**src/rtl/rf_wb_arbiter.sv**
```systemverilog
// rf_wb_arbiter
// Arbitrates two writeback requesters onto one register-file write port.
// The two requesters are A (ALU) and B (load or multi-cycle unit).
// When both request in the same cycle, round-robin picks the one that was
// not granted most recently. The accepted write is registered with one
// cycle of latency.
// An optional scoreboard is enabled by defining RF_WB_SCOREBOARD_EN. It keeps
// a 32-entry busy vector: issue sets an entry and the register-file commit
// clears it. It also reports whether the two source registers are busy.
//
// Ports:
//   clk, rst_n                     clock, synchronous active-low reset
//   a_valid/a_addr/a_data/a_ready  requester A handshake
//   b_valid/b_addr/b_data/b_ready  requester B handshake
//   iss_valid, iss_rd              issuing instruction and its destination
//   rs1_addr, rs2_addr             source registers to look up
//   rs1_busy, rs2_busy             source register has a pending write
//   rf_wr_en/rf_wr_addr/rf_wr_data register-file write port
module rf_wb_arbiter #(
  parameter int DATA_WIDTH = 32
) (
  input  logic                  clk,
  input  logic                  rst_n,
  input  logic                  a_valid,
  input  logic [4:0]            a_addr,
  input  logic [DATA_WIDTH-1:0] a_data,
  output logic                  a_ready,
  input  logic                  b_valid,
  input  logic [4:0]            b_addr,
  input  logic [DATA_WIDTH-1:0] b_data,
  output logic                  b_ready,
  input  logic                  iss_valid,
  input  logic [4:0]            iss_rd,
  input  logic [4:0]            rs1_addr,
  input  logic [4:0]            rs2_addr,
  output logic                  rs1_busy,
  output logic                  rs2_busy,
  output logic                  rf_wr_en,
  output logic [4:0]            rf_wr_addr,
  output logic [DATA_WIDTH-1:0] rf_wr_data
);

  // 1: B was granted most recently, so A wins the next contention.
  logic last_b;

  logic [4:0] sel_addr;

  // Both readies are gated by rst_n, so no handshake can complete while
  // the block is in reset.
  always_comb begin
    a_ready = rst_n & a_valid & (~b_valid | last_b);
    b_ready = rst_n & b_valid & (~a_valid | ~last_b);
  end

  assign sel_addr = b_ready ? b_addr : a_addr;

  always_ff @(posedge clk) begin
    if (!rst_n) begin
      last_b     <= 1'b1;
      rf_wr_en   <= 1'b0;
      rf_wr_addr <= '0;
      rf_wr_data <= '0;
    end else if (a_ready || b_ready) begin
      last_b     <= b_ready;
      rf_wr_addr <= sel_addr;
      rf_wr_data <= b_ready ? b_data : a_data;
      // A write to x0 still completes the handshake but never commits.
      rf_wr_en   <= (sel_addr != 5'd0);
    end else begin
      rf_wr_en   <= 1'b0;
    end
  end

`ifdef RF_WB_SCOREBOARD_EN
  logic [31:0] busy;
  logic [31:0] busy_nxt;

  // The clear is applied first, so a set to the same register on the same
  // edge wins.
  always_comb begin
    busy_nxt = busy;
    if (rf_wr_en) busy_nxt[rf_wr_addr] = 1'b0;
    if (iss_valid) busy_nxt[iss_rd] = 1'b1;
    busy_nxt[0] = 1'b0;
  end

  always_ff @(posedge clk) begin
    if (!rst_n) busy <= '0;
    else        busy <= busy_nxt;
  end

  assign rs1_busy = busy[rs1_addr];
  assign rs2_busy = busy[rs2_addr];
`else
  // Without the scoreboard, the issue and source-lookup inputs are not used.
  logic unused_sb_inputs;
  assign unused_sb_inputs = ^{iss_valid, iss_rd, rs1_addr, rs2_addr};
  assign rs1_busy = 1'b0;
  assign rs2_busy = 1'b0;
`endif

endmodule

```
**config.mk**
```make
export PLATFORM = asap7
export DESIGN_NAME = rf_wb_arbiter
export DESIGN_NICKNAME = d
export VERILOG_FILES = /design/src/rtl/rf_wb_arbiter.sv
export SDC_FILE = /design/constraint.sdc
export NUM_CORES = 1
export LEC_CHECK = 0
export CORE_MARGIN = 1
export CORE_UTILIZATION = 60
export CORNER = BC
export CTS_CLUSTER_DIAMETER = 5
export DETAILED_ROUTE_END_ITERATION = 6
export DONT_BUFFER_PORTS = 1
export PLACE_DENSITY = 0.79
export SETUP_SLACK_MARGIN = 40.0
export SLEW_MARGIN = 25
export SYNTH_ARGS = -nofsm -noshare
export SYNTH_HDL_FRONTEND = slang
export SYNTH_SLANG_ARGS = --single-unit
```
**constraint.sdc**
```tcl
# times in ps, capacitances in fF
create_clock -name clk -period 320 [get_ports clk]
set_input_delay 64 -clock clk [delete_from_list [all_inputs] [get_ports clk]]
set_output_delay 64 -clock clk [all_outputs]
set_load 1 [all_outputs]
```
**asap7_excerpts/config.mk**
```make
# From asap7/config.mk (excerpt)
# A value set with ?= is a default, which the design's own settings replace.
export DONT_USE_CELLS          = *x1p*_ASAP7* *xp*_ASAP7*
export DONT_USE_CELLS          += SDF* ICG*
export MIN_ROUTING_LAYER       ?= M2
export MIN_CLK_ROUTING_LAYER   ?= M4
export MAX_ROUTING_LAYER       ?= M7
```
**asap7_excerpts/tech.lef**
```lef
# From asap7/lef/asap7_tech_1x_201209.lef (excerpt)
LAYER M2
  TYPE ROUTING ;
  DIRECTION HORIZONTAL ;
  WIDTH 0.018 ;
  PITCH 0.045 0.036 ;
END M2
LAYER M3
  TYPE ROUTING ;
  DIRECTION VERTICAL ;
  PITCH 0.036 ;
  WIDTH 0.018 ;
END M3
LAYER M4
  TYPE ROUTING ;
  DIRECTION HORIZONTAL ;
  PITCH 0.048 ;
  WIDTH 0.024 ;
END M4
LAYER M5
  TYPE ROUTING ;
  DIRECTION VERTICAL ;
  PITCH 0.048 ;
  WIDTH 0.024 ;
END M5
LAYER M6
  TYPE ROUTING ;
  DIRECTION HORIZONTAL ;
  PITCH 0.064 ;
  WIDTH 0.032 ;
END M6
LAYER M7
  TYPE ROUTING ;
  DIRECTION VERTICAL ;
  PITCH 0.064 ;
  WIDTH 0.032 ;
  TYPE ROUTING ;
  DIRECTION VERTICAL ;
END M7
# From asap7/lef/asap7sc7p5t_28_R_1x_220121a.lef (excerpt)
SITE asap7sc7p5t
  CLASS CORE ;
  SIZE 0.054 BY 0.270 ;
END asap7sc7p5t
```
**asap7_excerpts/setRC.tcl**
```tcl
# From asap7/setRC.tcl (excerpt)
# Resistance in kohm and capacitance in fF, per um of wire. Final timing uses extracted values instead.
set_layer_rc -layer M2 -resistance 4.62311E-02 -capacitance 1.84542E-01
set_layer_rc -layer M3 -resistance 3.63251E-02 -capacitance 1.53955E-01
set_layer_rc -layer M4 -resistance 2.03083E-02 -capacitance 1.89434E-01
set_layer_rc -layer M5 -resistance 1.93005E-02 -capacitance 1.71593E-01
set_layer_rc -layer M6 -resistance 1.18619E-02 -capacitance 1.76146E-01
set_layer_rc -layer M7 -resistance 1.25311E-02 -capacitance 1.47030E-01
set_wire_rc -signal -resistance 3.23151E-02 -capacitance 1.73323E-01
set_wire_rc -clock -resistance 5.13971E-02 -capacitance 1.44549E-01
```
**asap7_excerpts/cells.lib**
```liberty
/* An excerpt, not the whole library; the values are those that the flow read. Cells: for some kinds
   of gate, the type with the most total area after synthesis of run 1. Some cells of the worst
   setup path after synthesis of run 1 are included. Delay tables are given for some arcs of that
   path, cut to the rows and columns near its slews and loads. Where several tables fit an arc's
   edges, the slowest sets its delay; tables that set no delay on this path are left out. All files
   have the units and conditions of the first. Other cells, attributes and tables are omitted. */
/* asap7/lib/NLDM/asap7sc7p5t_AO_RVT_FF_nldm_211120.lib.gz */
library (asap7sc7p5t_AO_RVT_FF_nldm_211120) {
  delay_model : table_lookup;
  capacitive_load_unit (1,ff);
  leakage_power_unit : "1pW";
  time_unit : "1ps";
  voltage_unit : "1V";
  nom_temperature : 0;
  nom_voltage : 0.77;
  operating_conditions (PVT_0P77V_0C) {
    process : 1;
    temperature : 0;
    voltage : 0.77;
  }
  cell (AO21x1_ASAP7_75t_R) {
    area : 0.08748;
    leakage_power () {
      value : 82.0151;
    }
    pin (Y) {
      direction : output;
      function : "(A1 * A2) + (B)";
    }
    pin (A1) {
      direction : input;
      capacitance : 0.620008;
    }
    pin (A2) {
      direction : input;
      capacitance : 0.634173;
    }
    pin (B) {
      direction : input;
      capacitance : 0.634463;
    }
  }
}
/* asap7/lib/NLDM/asap7sc7p5t_INVBUF_RVT_FF_nldm_220122.lib.gz */
library (asap7sc7p5t_INVBUF_RVT_FF_nldm_211120) {
  lu_table_template (delay_template_7x7_x1) {
    variable_1 : input_net_transition;
    variable_2 : total_output_net_capacitance;
  }
  cell (BUFx2_ASAP7_75t_R) {
    area : 0.0729;
    pin (Y) {
      direction : output;
      function : "A";
      timing () {
        related_pin : "A";
        timing_sense : positive_unate;
        timing_type : combinational;
        cell_fall (delay_template_7x7_x1) {
          index_1 ("5, 10, 20");
          index_2 ("2.88, 5.76");
          values ( \
            "15.6055, 19.421", \
            "17.2451, 21.0313", \
            "20.3794, 24.1683" \
          );
        }
      }
    }
    pin (A) {
      direction : input;
      capacitance : 0.577042;
    }
  }
}
/* asap7/lib/NLDM/asap7sc7p5t_OA_RVT_FF_nldm_211120.lib.gz */
library (asap7sc7p5t_OA_RVT_FF_nldm_211120) {
  lu_table_template (delay_template_7x7_x1) {
    variable_1 : input_net_transition;
    variable_2 : total_output_net_capacitance;
  }
  cell (OA211x2_ASAP7_75t_R) {
    area : 0.11664;
    leakage_power () {
      value : 109.87;
    }
    pin (Y) {
      direction : output;
      function : "(A1 * B * C) + (A2 * B * C)";
      timing () {
        related_pin : "C";
        timing_sense : positive_unate;
        timing_type : combinational;
        when : "(A1 * A2 * B)";
        cell_fall (delay_template_7x7_x1) {
          index_1 ("10, 20");
          index_2 ("1.44, 2.88");
          values ( \
            "28.6706, 31.5883", \
            "31.9513, 34.8739" \
          );
        }
      }
    }
    pin (A1) {
      direction : input;
      capacitance : 0.541166;
    }
    pin (A2) {
      direction : input;
      capacitance : 0.570419;
    }
    pin (B) {
      direction : input;
      capacitance : 0.437017;
    }
    pin (C) {
      direction : input;
      capacitance : 0.447261;
    }
  }
}
/* asap7/lib/NLDM/asap7sc7p5t_SIMPLE_RVT_FF_nldm_211120.lib.gz */
library (asap7sc7p5t_SIMPLE_RVT_FF_nldm_250407) {
  cell (NAND2x1_ASAP7_75t_R) {
    area : 0.08748;
    cell_leakage_power : 73.0228;
    leakage_power () {
      value : 73.0228;
    }
    pin (Y) {
      direction : output;
      function : "(!A) + (!B)";
    }
    pin (A) {
      direction : input;
      capacitance : 1.07898;
    }
    pin (B) {
      direction : input;
      capacitance : 1.08055;
    }
  }
}
/* asap7/lib/NLDM/asap7sc7p5t_SEQ_RVT_FF_nldm_220123.lib */
library (asap7sc7p5t_SEQ_RVT_FF_nldm_220123) {
  cell (DFFHQNx1_ASAP7_75t_R) {
    area : 0.2916;
    leakage_power () {
      value : 150.698;
    }
    pin (QN) {
      direction : output;
      function : "IQN";
    }
    pin (CLK) {
      direction : input;
      capacitance : 0.52201;
    }
    pin (D) {
      direction : input;
      capacitance : 0.62135;
    }
    ff (IQN,IQNN) {
      clocked_on : "CLK";
      next_state : "!D";
    }
  }
}
```
# ---- The excerpt's cells in the synthesized netlist of run 1
# cell_type n total_area_um2
set synth_cells_by_type {}
lappend synth_cells_by_type {DFFHQNx1 39 11.372}
lappend synth_cells_by_type {OA211x2 75 8.748}
lappend synth_cells_by_type {NAND2x1 38 3.324}
lappend synth_cells_by_type {AO21x1 37 3.237}
lappend synth_cells_by_type {BUFx2 20 1.458}
lappend synth_cells_by_type {{other types (13)} 64 4.228}
lappend synth_cells_by_type {total 273 32.368}

# ---- Cell delays on the worst setup path before layout of run 1
# OpenSTA, ideal clock, no wires.
dict set report synth_path_start {
  path_kind {input port to output port}
  port_arrival_ps 64.0
}
# cell_type pins edge_in_out input_slew_ps load_fF cell_delay_ps
set synth_path_arcs {}
lappend synth_path_arcs {BUFx2 {A to Y} {fall to fall} 0.0 4.53 16.2}
lappend synth_path_arcs {BUFx2 {A to Y} {fall to fall} 14.3 5.33 21.8}
lappend synth_path_arcs {OA211x2 {C to Y} {fall to fall} 16.3 1.00 29.9}
dict set report synth_path_end {
  t_arrival_ps 131.8
  required_time_ps 256.0
  path_slack_ps 124.2
}

==> flow_summary_export.csv, run 1 <==
group,metric,value,unit
setup_path,reg2reg_depth,4,
sta,rsz0062_at_grt,"false",
sta,fmaxAchievable,4122,MHz
finish,n_antenna_cell,0,
grt,grt_max_degree,43,
synth,synth_seq_cells,39,
synth,avgSynthCellArea,0.1186,um2
detailed_routing,drt-initial-drc-count,58,
sta,setup_slack,77.38,ps
cts,ctsHoldBuffers,0,
placement,placedInstanceArea,31.74,um2
setup_path,path_class,"flop to output pin",
placement,gp_congestion,0.5149,
power,p_total,0.0003711,W
setup_path,cp_max_fo,39,
detailed_routing,drc_errors,0,
setup_path,cp-end-kind,"output pin",
synth,synth_cells,273,
grt,overflow,0,
detailed_routing,routed_wl,643,um
cts,clk_pin_slew,22,ps
detailed_routing,wl_m3,246,um
synth,synth_warnings,1,
sta,skew,2.218,ps
cts,numCtsBuffers,5,
detailed_routing,drt_first_pass_iters,4,
setup_path,max_stage_delay,51,ps
sta,setup_tns,0,ps
setup_path,startpoint_type,"flop",
sta,period_minus_slack,242.6,ps
setup_path,ff2ff_setup_slack,144,ps
cts,h-tree-depth,2,
power,leakage,18.86,nW
placement,io_buffers,0,
grt,grt_pass1_wl,988,um
cts,cts_tree,"done",
finish,areaGrowthSynthToFinish,-0.5867,%
power,power.density,11530,nW/um2
floorplan,std_cell_rows,26,
setup_path,crit_family,"compound AO/OA/AOI/OAI gates",
power,vdd_drop_max,2.987,mV
cts,clk_latency,37,ps
sta,finalHoldViolCount,0,
setup_path,path_cells,"INVx1 > AO21x2 > INVx1",
sta,slew_headroom,0.6392,
grt,track_usage,0.08699,
synth,syn-cell-area,32.37,um2
cts,post_cts_resized,0,
floorplan,die_x,9.344,um
floorplan,fp.dieH,9.344,um
setup_path,crit_path_frequent_cell,"INVx1",
finish,final_common_cell,"OA211x2",
cts,root_buffer,"BUFx2",
sta,finalMaxSlewViolations,0,
finish,design_area,32.18,um2
setup_path,path_buf_inv,2,
setup_path,cp.arrival,179,ps
floorplan,core_area,51.18,um2
detailed_routing,wl_m2,227,um
synth,yosysUniqueCellTypes,18,
detailed_routing,wl_m4,93,um
setup_path,r2r-start,"last_b",
finish,fin_nets,350,
flow_run,drv_cap,0,
cts,post-cts-setup-buffers,0,
setup_path,critPathLaunch,"last_b",
placement,dp_worst_setup_slack,104.4,ps
placement,dp_hpwl,447.4,um
hold_path,hp-start,"rst_n",
detailed_routing,routedWlPerCell,2.094,um
sta,fin_crit_sh,0.7582,
detailed_routing,antenna_left,0,
setup_path,worst_path_max_delay_cell,"AO21x2",
outcome,status,"finished, final reports clean",
cts,clockBufferDepth,2,
finish,final_cell_mix,"OA211x2 (75), INVx1 (43), DFFHQNx1 (39)",
detailed_routing,via_per_inst,7.651,
grt,grt_pass1_vias,2222,
sta,worstMarginPinSlew,115.5,ps
setup_path,r2r_end,"rf_wr_addr[4]",
floorplan,ios,136,
setup_path,crit_cells,3,
floorplan,dieArea,87.31,um2
setup_path,critical_path_required,256,ps
floorplan,start_util,0.6325,
synth,ys_seq_area_frac,0.3514,
setup_path,crit_end,"b_ready",
finish,drive_above_1_share,0.3529,
hold_path,min_path_type,"primary input to flop",
detailed_routing,vias,2349,
cts,cts.sinks,39,
sta,finalSetupViolations,0,
## cells in the mapped netlist
master    instances  area share
OA211x2          75        0.27
INVx1            43       0.058
DFFHQNx1         39        0.35
NAND2x1          38        0.10
AO21x1           37        0.10
BUFx2            20       0.045
BUFx6f            5       0.023
BUFx3             3      0.0081
AND2x2            2      0.0054
OAI21x1           2      0.0072
OR4x1             2      0.0063
AND2x4            1      0.0045
AO21x2            1      0.0032
AOI211x1          1      0.0054
AOI21x1           1      0.0036
INVx2             1      0.0018
OA21x2            1      0.0032
TIELOx1           1      0.0014
## report_power, final
part	total, W	internal (W)	switching (W)
clock	0.0000796	0.0000252	0.0000544
sequential	0.000210	0.000200	0.0000102
combinational	0.0000813	0.0000413	0.0000400
## stage by stage
stage,hold WS [ps],std cells,utilization
after CTS,18.91,307,0.6288
after global placement,56.43,301,0.6202
after detailed placement,56.34,301,0.6202
final,22.58,307,0.6288
after floorplan,55.47,274,-
after global routing,16.58,307,0.6288
## sequential cells by signal (all words and copies together), names as in the netlist
name / count
rf_wr_en: 1
rf_wr_data: 32
rf_wr_addr: 5
last_b: 1
## how the worst min path moves through the flow
stage	to	slack [ps]	depth (start not counted)
finish	last_b	23	1
global placement	rf_wr_addr[0]	56	2
global route	last_b	17	1
floorplan	rf_wr_addr[0]	55	2
detailed placement	rf_wr_data[27]	56	2
CTS	last_b	19	1
## metal layers
metal | track usage | vias up
M1 | - | 905
M2 | 0.1821 | 1169
M3 | 0.1353 | 193
M4 | 0.05438 | 80
M5 | 0.06461 | 2
M6 | 0 | 0
M7 | 0 | -
## final cells by class
type                       count  area, um2
tap                           52      1.516
multi-input combinational    161      16.56
fill                         292      19.00
inverter                      44      1.939
timing repair buffer           3     0.2624
clock buffer                   6     0.4374
sequential                    39      11.37
tie                            2    0.08748
## cells by family after synthesis
family	share of synthesized area
compound gates	0.3928
buf+inv	0.1356
flops	0.3514
other cells	0.001351
simple gates	0.1189
Note: power is estimated with default switching activity, not from simulation.
==> run 2: changes to the inputs <==
--- a/config.mk
+++ b/config.mk
@@ -5,6 +5,7 @@
 export SDC_FILE = /design/constraint.sdc
 export NUM_CORES = 1
 export LEC_CHECK = 0
+export ABC_AREA = 1
 export CORE_MARGIN = 1
 export CORE_UTILIZATION = 60
 export CORNER = BC
==> constraint.sdc (replaced) <==
# times in ps, capacitances in fF
create_clock -name clk -period 250 [get_ports clk]
set_input_delay 50 -clock clk [delete_from_list [all_inputs] [get_ports clk]]
set_output_delay 50 -clock clk [all_outputs]
set_load 1 [all_outputs]
==> flow_summary_export.csv, run 2 <==
group,metric,value,unit
synth,ys_seq_area_frac,0.3272,
sta,finalMaxSlewViolations,0,
synth,synth-adder-area-share,0,
finish,area.sequential,11.37,um2
grt,overflow,0,
placement,place_inst,311,
floorplan,die_x,9.611,um
setup_path,path_class,"flop to output pin",
placement,gp_congestion,0.5164,
grt,grt_pass1_wl,901,um
grt,grt.busiest_layer,"M2",
detailed_routing,antenna_left,0,
setup_path,r2r-start,"last_b",
detailed_routing,via_per_inst,6.589,
cts,cts.sinks,39,
finish,multi_input_area,18.65,um2
cts,cts_tree,"done",
grt,grt_util_m3,0.1253,
finish,drive_above_1_share,0.2679,
finish,largest_reg_flops,32,
outcome,status,"finished, final reports clean",
finish,fin_cells,319,
detailed_routing,routedWlPerCell,1.799,um
sta,period_minus_slack,202.3,ps
floorplan,std_cell_rows,27,
grt,grt_max_degree,39,
hold_path,min_path_type,"primary input to flop",
grt,gr-usage-m4,0.05201,
detailed_routing,drc_errors,0,
grt,track_usage,0.07764,
sta,slew_headroom,0.7970,
cts,post-cts-setup-buffers,0,
detailed_routing,routed_wl,574,um
setup_path,reg2reg_depth,8,
placement,dp_hpwl,447.9,um
floorplan,fp.dieH,9.611,um
cts,clk_latency,38,ps
synth,ys_top_cells_by_area,"DFFHQNx1 (33%), AOI211x1 (16%), AND2x2 (8.1%), NOR2x1 (8.1%), AO21x1 (6.5%)",
setup_path,cp.arrival,152,ps
sta,setup_tns,0,ps
setup_path,critPathLaunch,"last_b",
detailed_routing,drt_first_pass_iters,2,
synth,syn-cell-area,34.76,um2
cts,clockBufferDepth,2,
synth,synth.most_common_cell,"INVx1",
synth,synth-simple-area-share,0.2404,
setup_path,ff2ff_setup_slack,58,ps
setup_path,critical_path_required,200,ps
setup_path,path_cells,"NOR2x1 > NOR2x1 > BUFx4f",
setup_path,startpoint_type,"flop",
floorplan,start_util,0.6307,
sta,rsz0062_at_grt,"false",
finish,final_cell_mix,"INVx1 (42), DFFHQNx1 (39), NOR2x1 (32), AND2x2 (32), AOI211x1 (32)",
sta,finalHoldViolCount,0,
power,leakage,17.93,nW
sta,fmaxAchievable,4944,MHz
sta,skew,2.958,ps
detailed_routing,drt-initial-drc-count,54,
floorplan,dieArea,92.37,um2
synth,avgSynthCellArea,0.1283,um2
setup_path,worst_path_max_delay_cell,"DFFHQNx1",
cts,clk_pin_slew,25,ps
synth,synth_warnings,1,
flow_run,drv_cap,0,
cts,root_buffer,"BUFx2",
synth,synth_comb_area_leader,"compound AO/OA/AOI/OAI gates",
finish,reg_top3,"rf_wr_data x32, rf_wr_addr x5",
sta,worstMarginPinSlew,64.96,ps
cts,h-tree-depth,2,
synth,yosysUniqueCellTypes,20,
finish,n_antenna_cell,0,
cts,ctsHoldBuffers,0,
cts,post_cts_resized,0,
finish,final_core_util,0.6373,
finish,max_flop_register,"rf_wr_data",
grt,grt_pass1_vias,2088,
finish,fillers,314,
finish,final_common_cell,"INVx1",
floorplan,ios,136,
setup_path,max_stage_delay,46,ps
setup_path,cp-end-kind,"output pin",
detailed_routing,vias,2102,
synth,synth_top_cell_by_area,"DFFHQNx1",
setup_path,cp_max_fo,19,
synth,async_reset_ff_frac,0,
power,vdd_drop_max,3.618,mV
power,power.density,15610,nW/um2
setup_path,crit_path_frequent_cell,"NOR2x1",
setup_path,crit_end,"b_ready",
floorplan,core_area,55.11,um2
synth,synth_xor_area_frac,0,
synth,synth_compound_area_frac,0.2961,
synth,synth_cells,271,
placement,io_buffers,0,
finish,fin_nets,358,
sta,finalSetupViolations,0,
synth,ys.flop_type,"DFFHQNx1",
synth,synth_common_cells,"INVx1 (42), DFFHQNx1 (39), AND2x2 (32), AOI211x1 (32), NOR2x1 (32)",
setup_path,r2r_end,"rf_wr_data[8]",
sta,fin_crit_sh,0.8091,
finish,areaGrowthSynthToFinish,1.048,%
synth,synth_seq_cells,39,
synth,netlist.area_leader.share,0.3272,
cts,numCtsBuffers,5,
grt,use_m2,0.1626,
run 2: worst min path at each step:
stage / startpoint / cells after the start / slack, ps / endpoint
floorplan: rf_wr_addr[0] / 1 / 35 / rf_wr_addr[0]
global placement: rf_wr_addr[0] / 1 / 36 / rf_wr_addr[0]
detailed placement: rf_wr_addr[0] / 1 / 36 / rf_wr_addr[0]
CTS: rst_n / 2 / 6 / rf_wr_addr[0]
global route: rst_n / 2 / 5 / rf_wr_addr[0]
finish: rst_n / 2 / 7 / rf_wr_addr[0]
run 2: through the flow:
step / hold WS (ps) / power [W] / setup WS [ps] / area (um2)
floorplan: 35.09 / 0.0004259 / 57.31 / 34.80
global placement: 35.84 / 0.0004183 / 54.40 / 34.35
detailed placement: 36.09 / 0.0004195 / 52.78 / 34.35
CTS: 5.867 / 0.0005529 / 44.03 / 35.09
global route: 4.626 / 0.0005668 / 40.18 / 35.12
finish: 6.538 / 0.0005484 / 47.73 / 35.12
run 2: cell type report:
cell class                 instances  share of cell area
clock buffer                       8             0.02117
inverter                          45             0.05770
multi-input combinational        165              0.5309
sequential                        39              0.3238
tap                               54             0.04483
tie                                2            0.002491
timing repair buffer               6             0.01910
run 2: critical path, delay by kind of cell, from the launching register on:
| kind | cells | cell delay (ps) |
|---|---|---|
| buf+inv | 1 | 26 |
| flops | 1 | 46 |
| simple gates | 2 | 36 |
run 2: logic make-up (layout without fill, tap and decap cells):
group,Yosys count,count (layout)
and+or+nand+nor,85,85
other,1,2
DFF,39,39
buffers and inverters,66,59
AOI/OAI and AO/OA,80,80
run 2: power by group:
part	leakage [nW]	switching [W]	internal [W]	total, W
clock	0.533	0.0000745	0.0000642	0.000139
sequential	6.25	0.0000127	0.000263	0.000276
combinational	11.1	0.0000783	0.0000554	0.000134
run 2: layer usage:
metal / vias up / wire length (um)
M2: 1033 / 211
M3: 150 / 220
M4: 75 / 80
M7: - / 0
M5: 0 / 63
M6: 0 / 0
M1: 844 / -
==> run 3: changes to the inputs <==
==> constraint.sdc (replaced) <==
# times in ps, capacitances in fF
create_clock -name clk -period 210 [get_ports clk]
set_input_delay 42 -clock clk [delete_from_list [all_inputs] [get_ports clk]]
set_output_delay 42 -clock clk [all_outputs]
set_load 1 [all_outputs]
==> flow_summary_export.csv, run 3 (same netlist as run 2, synthesis figures left out) <==
group,metric,value,unit
sta,skew,3.231,ps
detailed_routing,drt_first_pass_iters,3,
sta,worstMarginPinSlew,64.66,ps
placement,dp_worst_setup_slack,25.62,ps
setup_path,r2r-start,"last_b",
grt,grt_pass1_vias,2210,
sta,fin_crit_sh,0.8395,
cts,clk_latency,38,ps
setup_path,reg2reg_depth,8,
setup_path,ff2ff_setup_slack,34,ps
floorplan,std_cell_rows,27,
floorplan,ios,136,
sta,finalSetupViolations,0,
setup_path,path_class,"flop to flop",
setup_path,r2r_end,"rf_wr_data[5]",
cts,numCtsBuffers,5,
cts,cts.sinks,39,
setup_path,max_stage_delay,47,ps
power,vdd_drop_max,4.306,mV
sta,finalHoldViolCount,0,
sta,setup_slack,33.71,ps
floorplan,core_area,55.11,um2
cts,clockBufferDepth,2,
detailed_routing,routed_wl,616,um
setup_path,critical_path_required,240,ps
power,power.density,17950,nW/um2
finish,final_common_cell,"INVx1",
cts,root_buffer,"BUFx2",
finish,final_cell_mix,"INVx1 (42), DFFHQNx1 (39), AND2x2 (32), AOI211x1 (32), NOR2x1 (30)",
finish,fin_nets,365,
sta,rsz0062_at_grt,"true",
setup_path,path_cells,"INVx1 > NAND2x2 > NAND2x2 > OAI21x1 > INVx3 > BUFx12f > AO21x2 > NOR2x2",
finish,n_antenna_cell,0,
finish,max_flop_register,"rf_wr_data",
setup_path,cp-end-kind,"flop",
detailed_routing,antenna_left,0,
setup_path,cp_max_fo,19,
cts,clk_pin_slew,26,ps
setup_path,crit_path_frequent_cell,"NAND2x2",
cts,cts_tree,"done",
floorplan,die_x,9.611,um
finish,drive_above_1_share,0.3015,
floorplan,dieArea,92.37,um2
setup_path,startpoint_type,"flop",
detailed_routing,via_per_inst,6.518,
sta,finalMaxSlewViolations,0,
finish,reg_top3,"rf_wr_data x32, rf_wr_addr x5",
floorplan,fp.dieH,9.611,um
cts,h-tree-depth,2,
outcome,status,"finished, final reports clean",
flow_run,drv_cap,0,
setup_path,worst_path_max_delay_cell,"DFFHQNx1",
sta,period_minus_slack,176.3,ps
power,leakage,19.54,nW
hold_path,whs_endpoint,"rf_wr_data[29]",
placement,gp_congestion,0.5268,
detailed_routing,vias,2125,
floorplan,start_util,0.6307,
sta,fmaxAchievable,5673,MHz
finish,fillers,321,
detailed_routing,drt-initial-drc-count,21,
sta,slew_headroom,0.7979,
grt,overflow,0,
sta,setup_tns,0,ps
hold_path,min_path_type,"primary input to flop",
grt,track_usage,0.08475,
grt,grt_max_degree,35,
placement,dp_hpwl,455.5,um
hold_path,hp-start,"b_data[29]",
hold_path,min_delay_path_depth,2,
grt,grt_pass1_wl,966,um
detailed_routing,routedWlPerCell,1.890,um
finish,largest_reg_flops,32,
finish,areaGrowthSynthToFinish,5.242,%
setup_path,cp.arrival,206,ps
placement,io_buffers,0,
detailed_routing,drc_errors,0,
run 3: changes by cell type in the layout (fill, tap and decap cells not counted):
cell,before,now
AO21x1,26,25
BUFx12f,0,4
NAND2x1,6,5
NOR2x1,32,30
BUFx12,1,0
INVx2,2,1
INVx3,1,2
BUFx4f,1,4
BUFx3,3,4
AO21x2,10,11
NAND2x2,2,3
NOR2x2,10,12
run 3: layout make-up:
cell class	instances	area, um2	area share
inverters	45	2.041	0.05580
multi-input cells	165	18.84	0.5149
tie cells	2	0.08748	0.002391
well taps	54	1.575	0.04305
flip-flops and latches	39	11.37	0.3109
clock buffers	8	0.6707	0.01833
repair buffers	13	1.997	0.05460
run 3: how the worst max path moves through the flow:
stage | from | to | slack (ps) | cells past startpoint
finish | last_b | rf_wr_data[5] | 34 | 8
global route | last_b | b_ready | 29 | 3
CTS | last_b | b_ready | 35 | 3
detailed placement | last_b | rf_wr_data[12] | 26 | 8
global placement | a_valid | rf_wr_data[8] | 26 | 6
floorplan | rst_n | rf_wr_data[12] | 27 | 10
run 3: critical path, delay by kind of cell, from the launching register on:
| kind | cells | cell delay (ps) |
|---|---|---|
| and+or+nand+nor | 3 | 31 |
| DFF | 1 | 47 |
| buffers and inverters | 3 | 50 |
| AOI/OAI and AO/OA | 2 | 32 |
run 3: repair_timing:
item | CTS | global route
setup buffers | 3 | 0
setup endpoints to repair | 37 | 37
hold endpoints to repair | 3 | 0
hold buffers | 1 | 0
gates cloned | 3 | 0
resized for setup | 13 | 5
pin swaps | 6 | 1
run 3: metrics by stage:
| step | hold slack (ps) | total power [W] | instance area [um2] | util | std cells |
|---|---|---|---|---|---|
| after global placement | 35.65 | 0.0004995 | 34.54 | 0.6267 | 311 |
| final | 4.591 | 0.0006565 | 36.58 | 0.6638 | 326 |
| after floorplan | 35.08 | 0.0005092 | 35.05 | - | 272 |
| after detailed placement | 36.10 | 0.0005012 | 34.54 | 0.6267 | 311 |
| after global routing | 3.130 | 0.0006776 | 36.58 | 0.6638 | 326 |
| after CTS | 3.684 | 0.0006611 | 36.48 | 0.6619 | 326 |
run 3: power by group:
group | total (W) | internal (W) | switching (W) | leakage [nW]
registers | 0.000329 | 0.000314 | 0.0000150 | 6.25
clock network | 0.000151 | 0.0000610 | 0.0000898 | 0.435
logic | 0.000177 | 0.0000781 | 0.0000989 | 12.8
run 3: per-layer routing:
layer / routed length, um / track usage / vias up
M1: - / - / 858
M3: 256 / 0.1509 / 165
M7: 0 / 0 / -
M5: 73 / 0.05669 / 0
M6: 0 / 0 / 0
M2: 201 / 0.1631 / 1022
M4: 84 / 0.05064 / 80
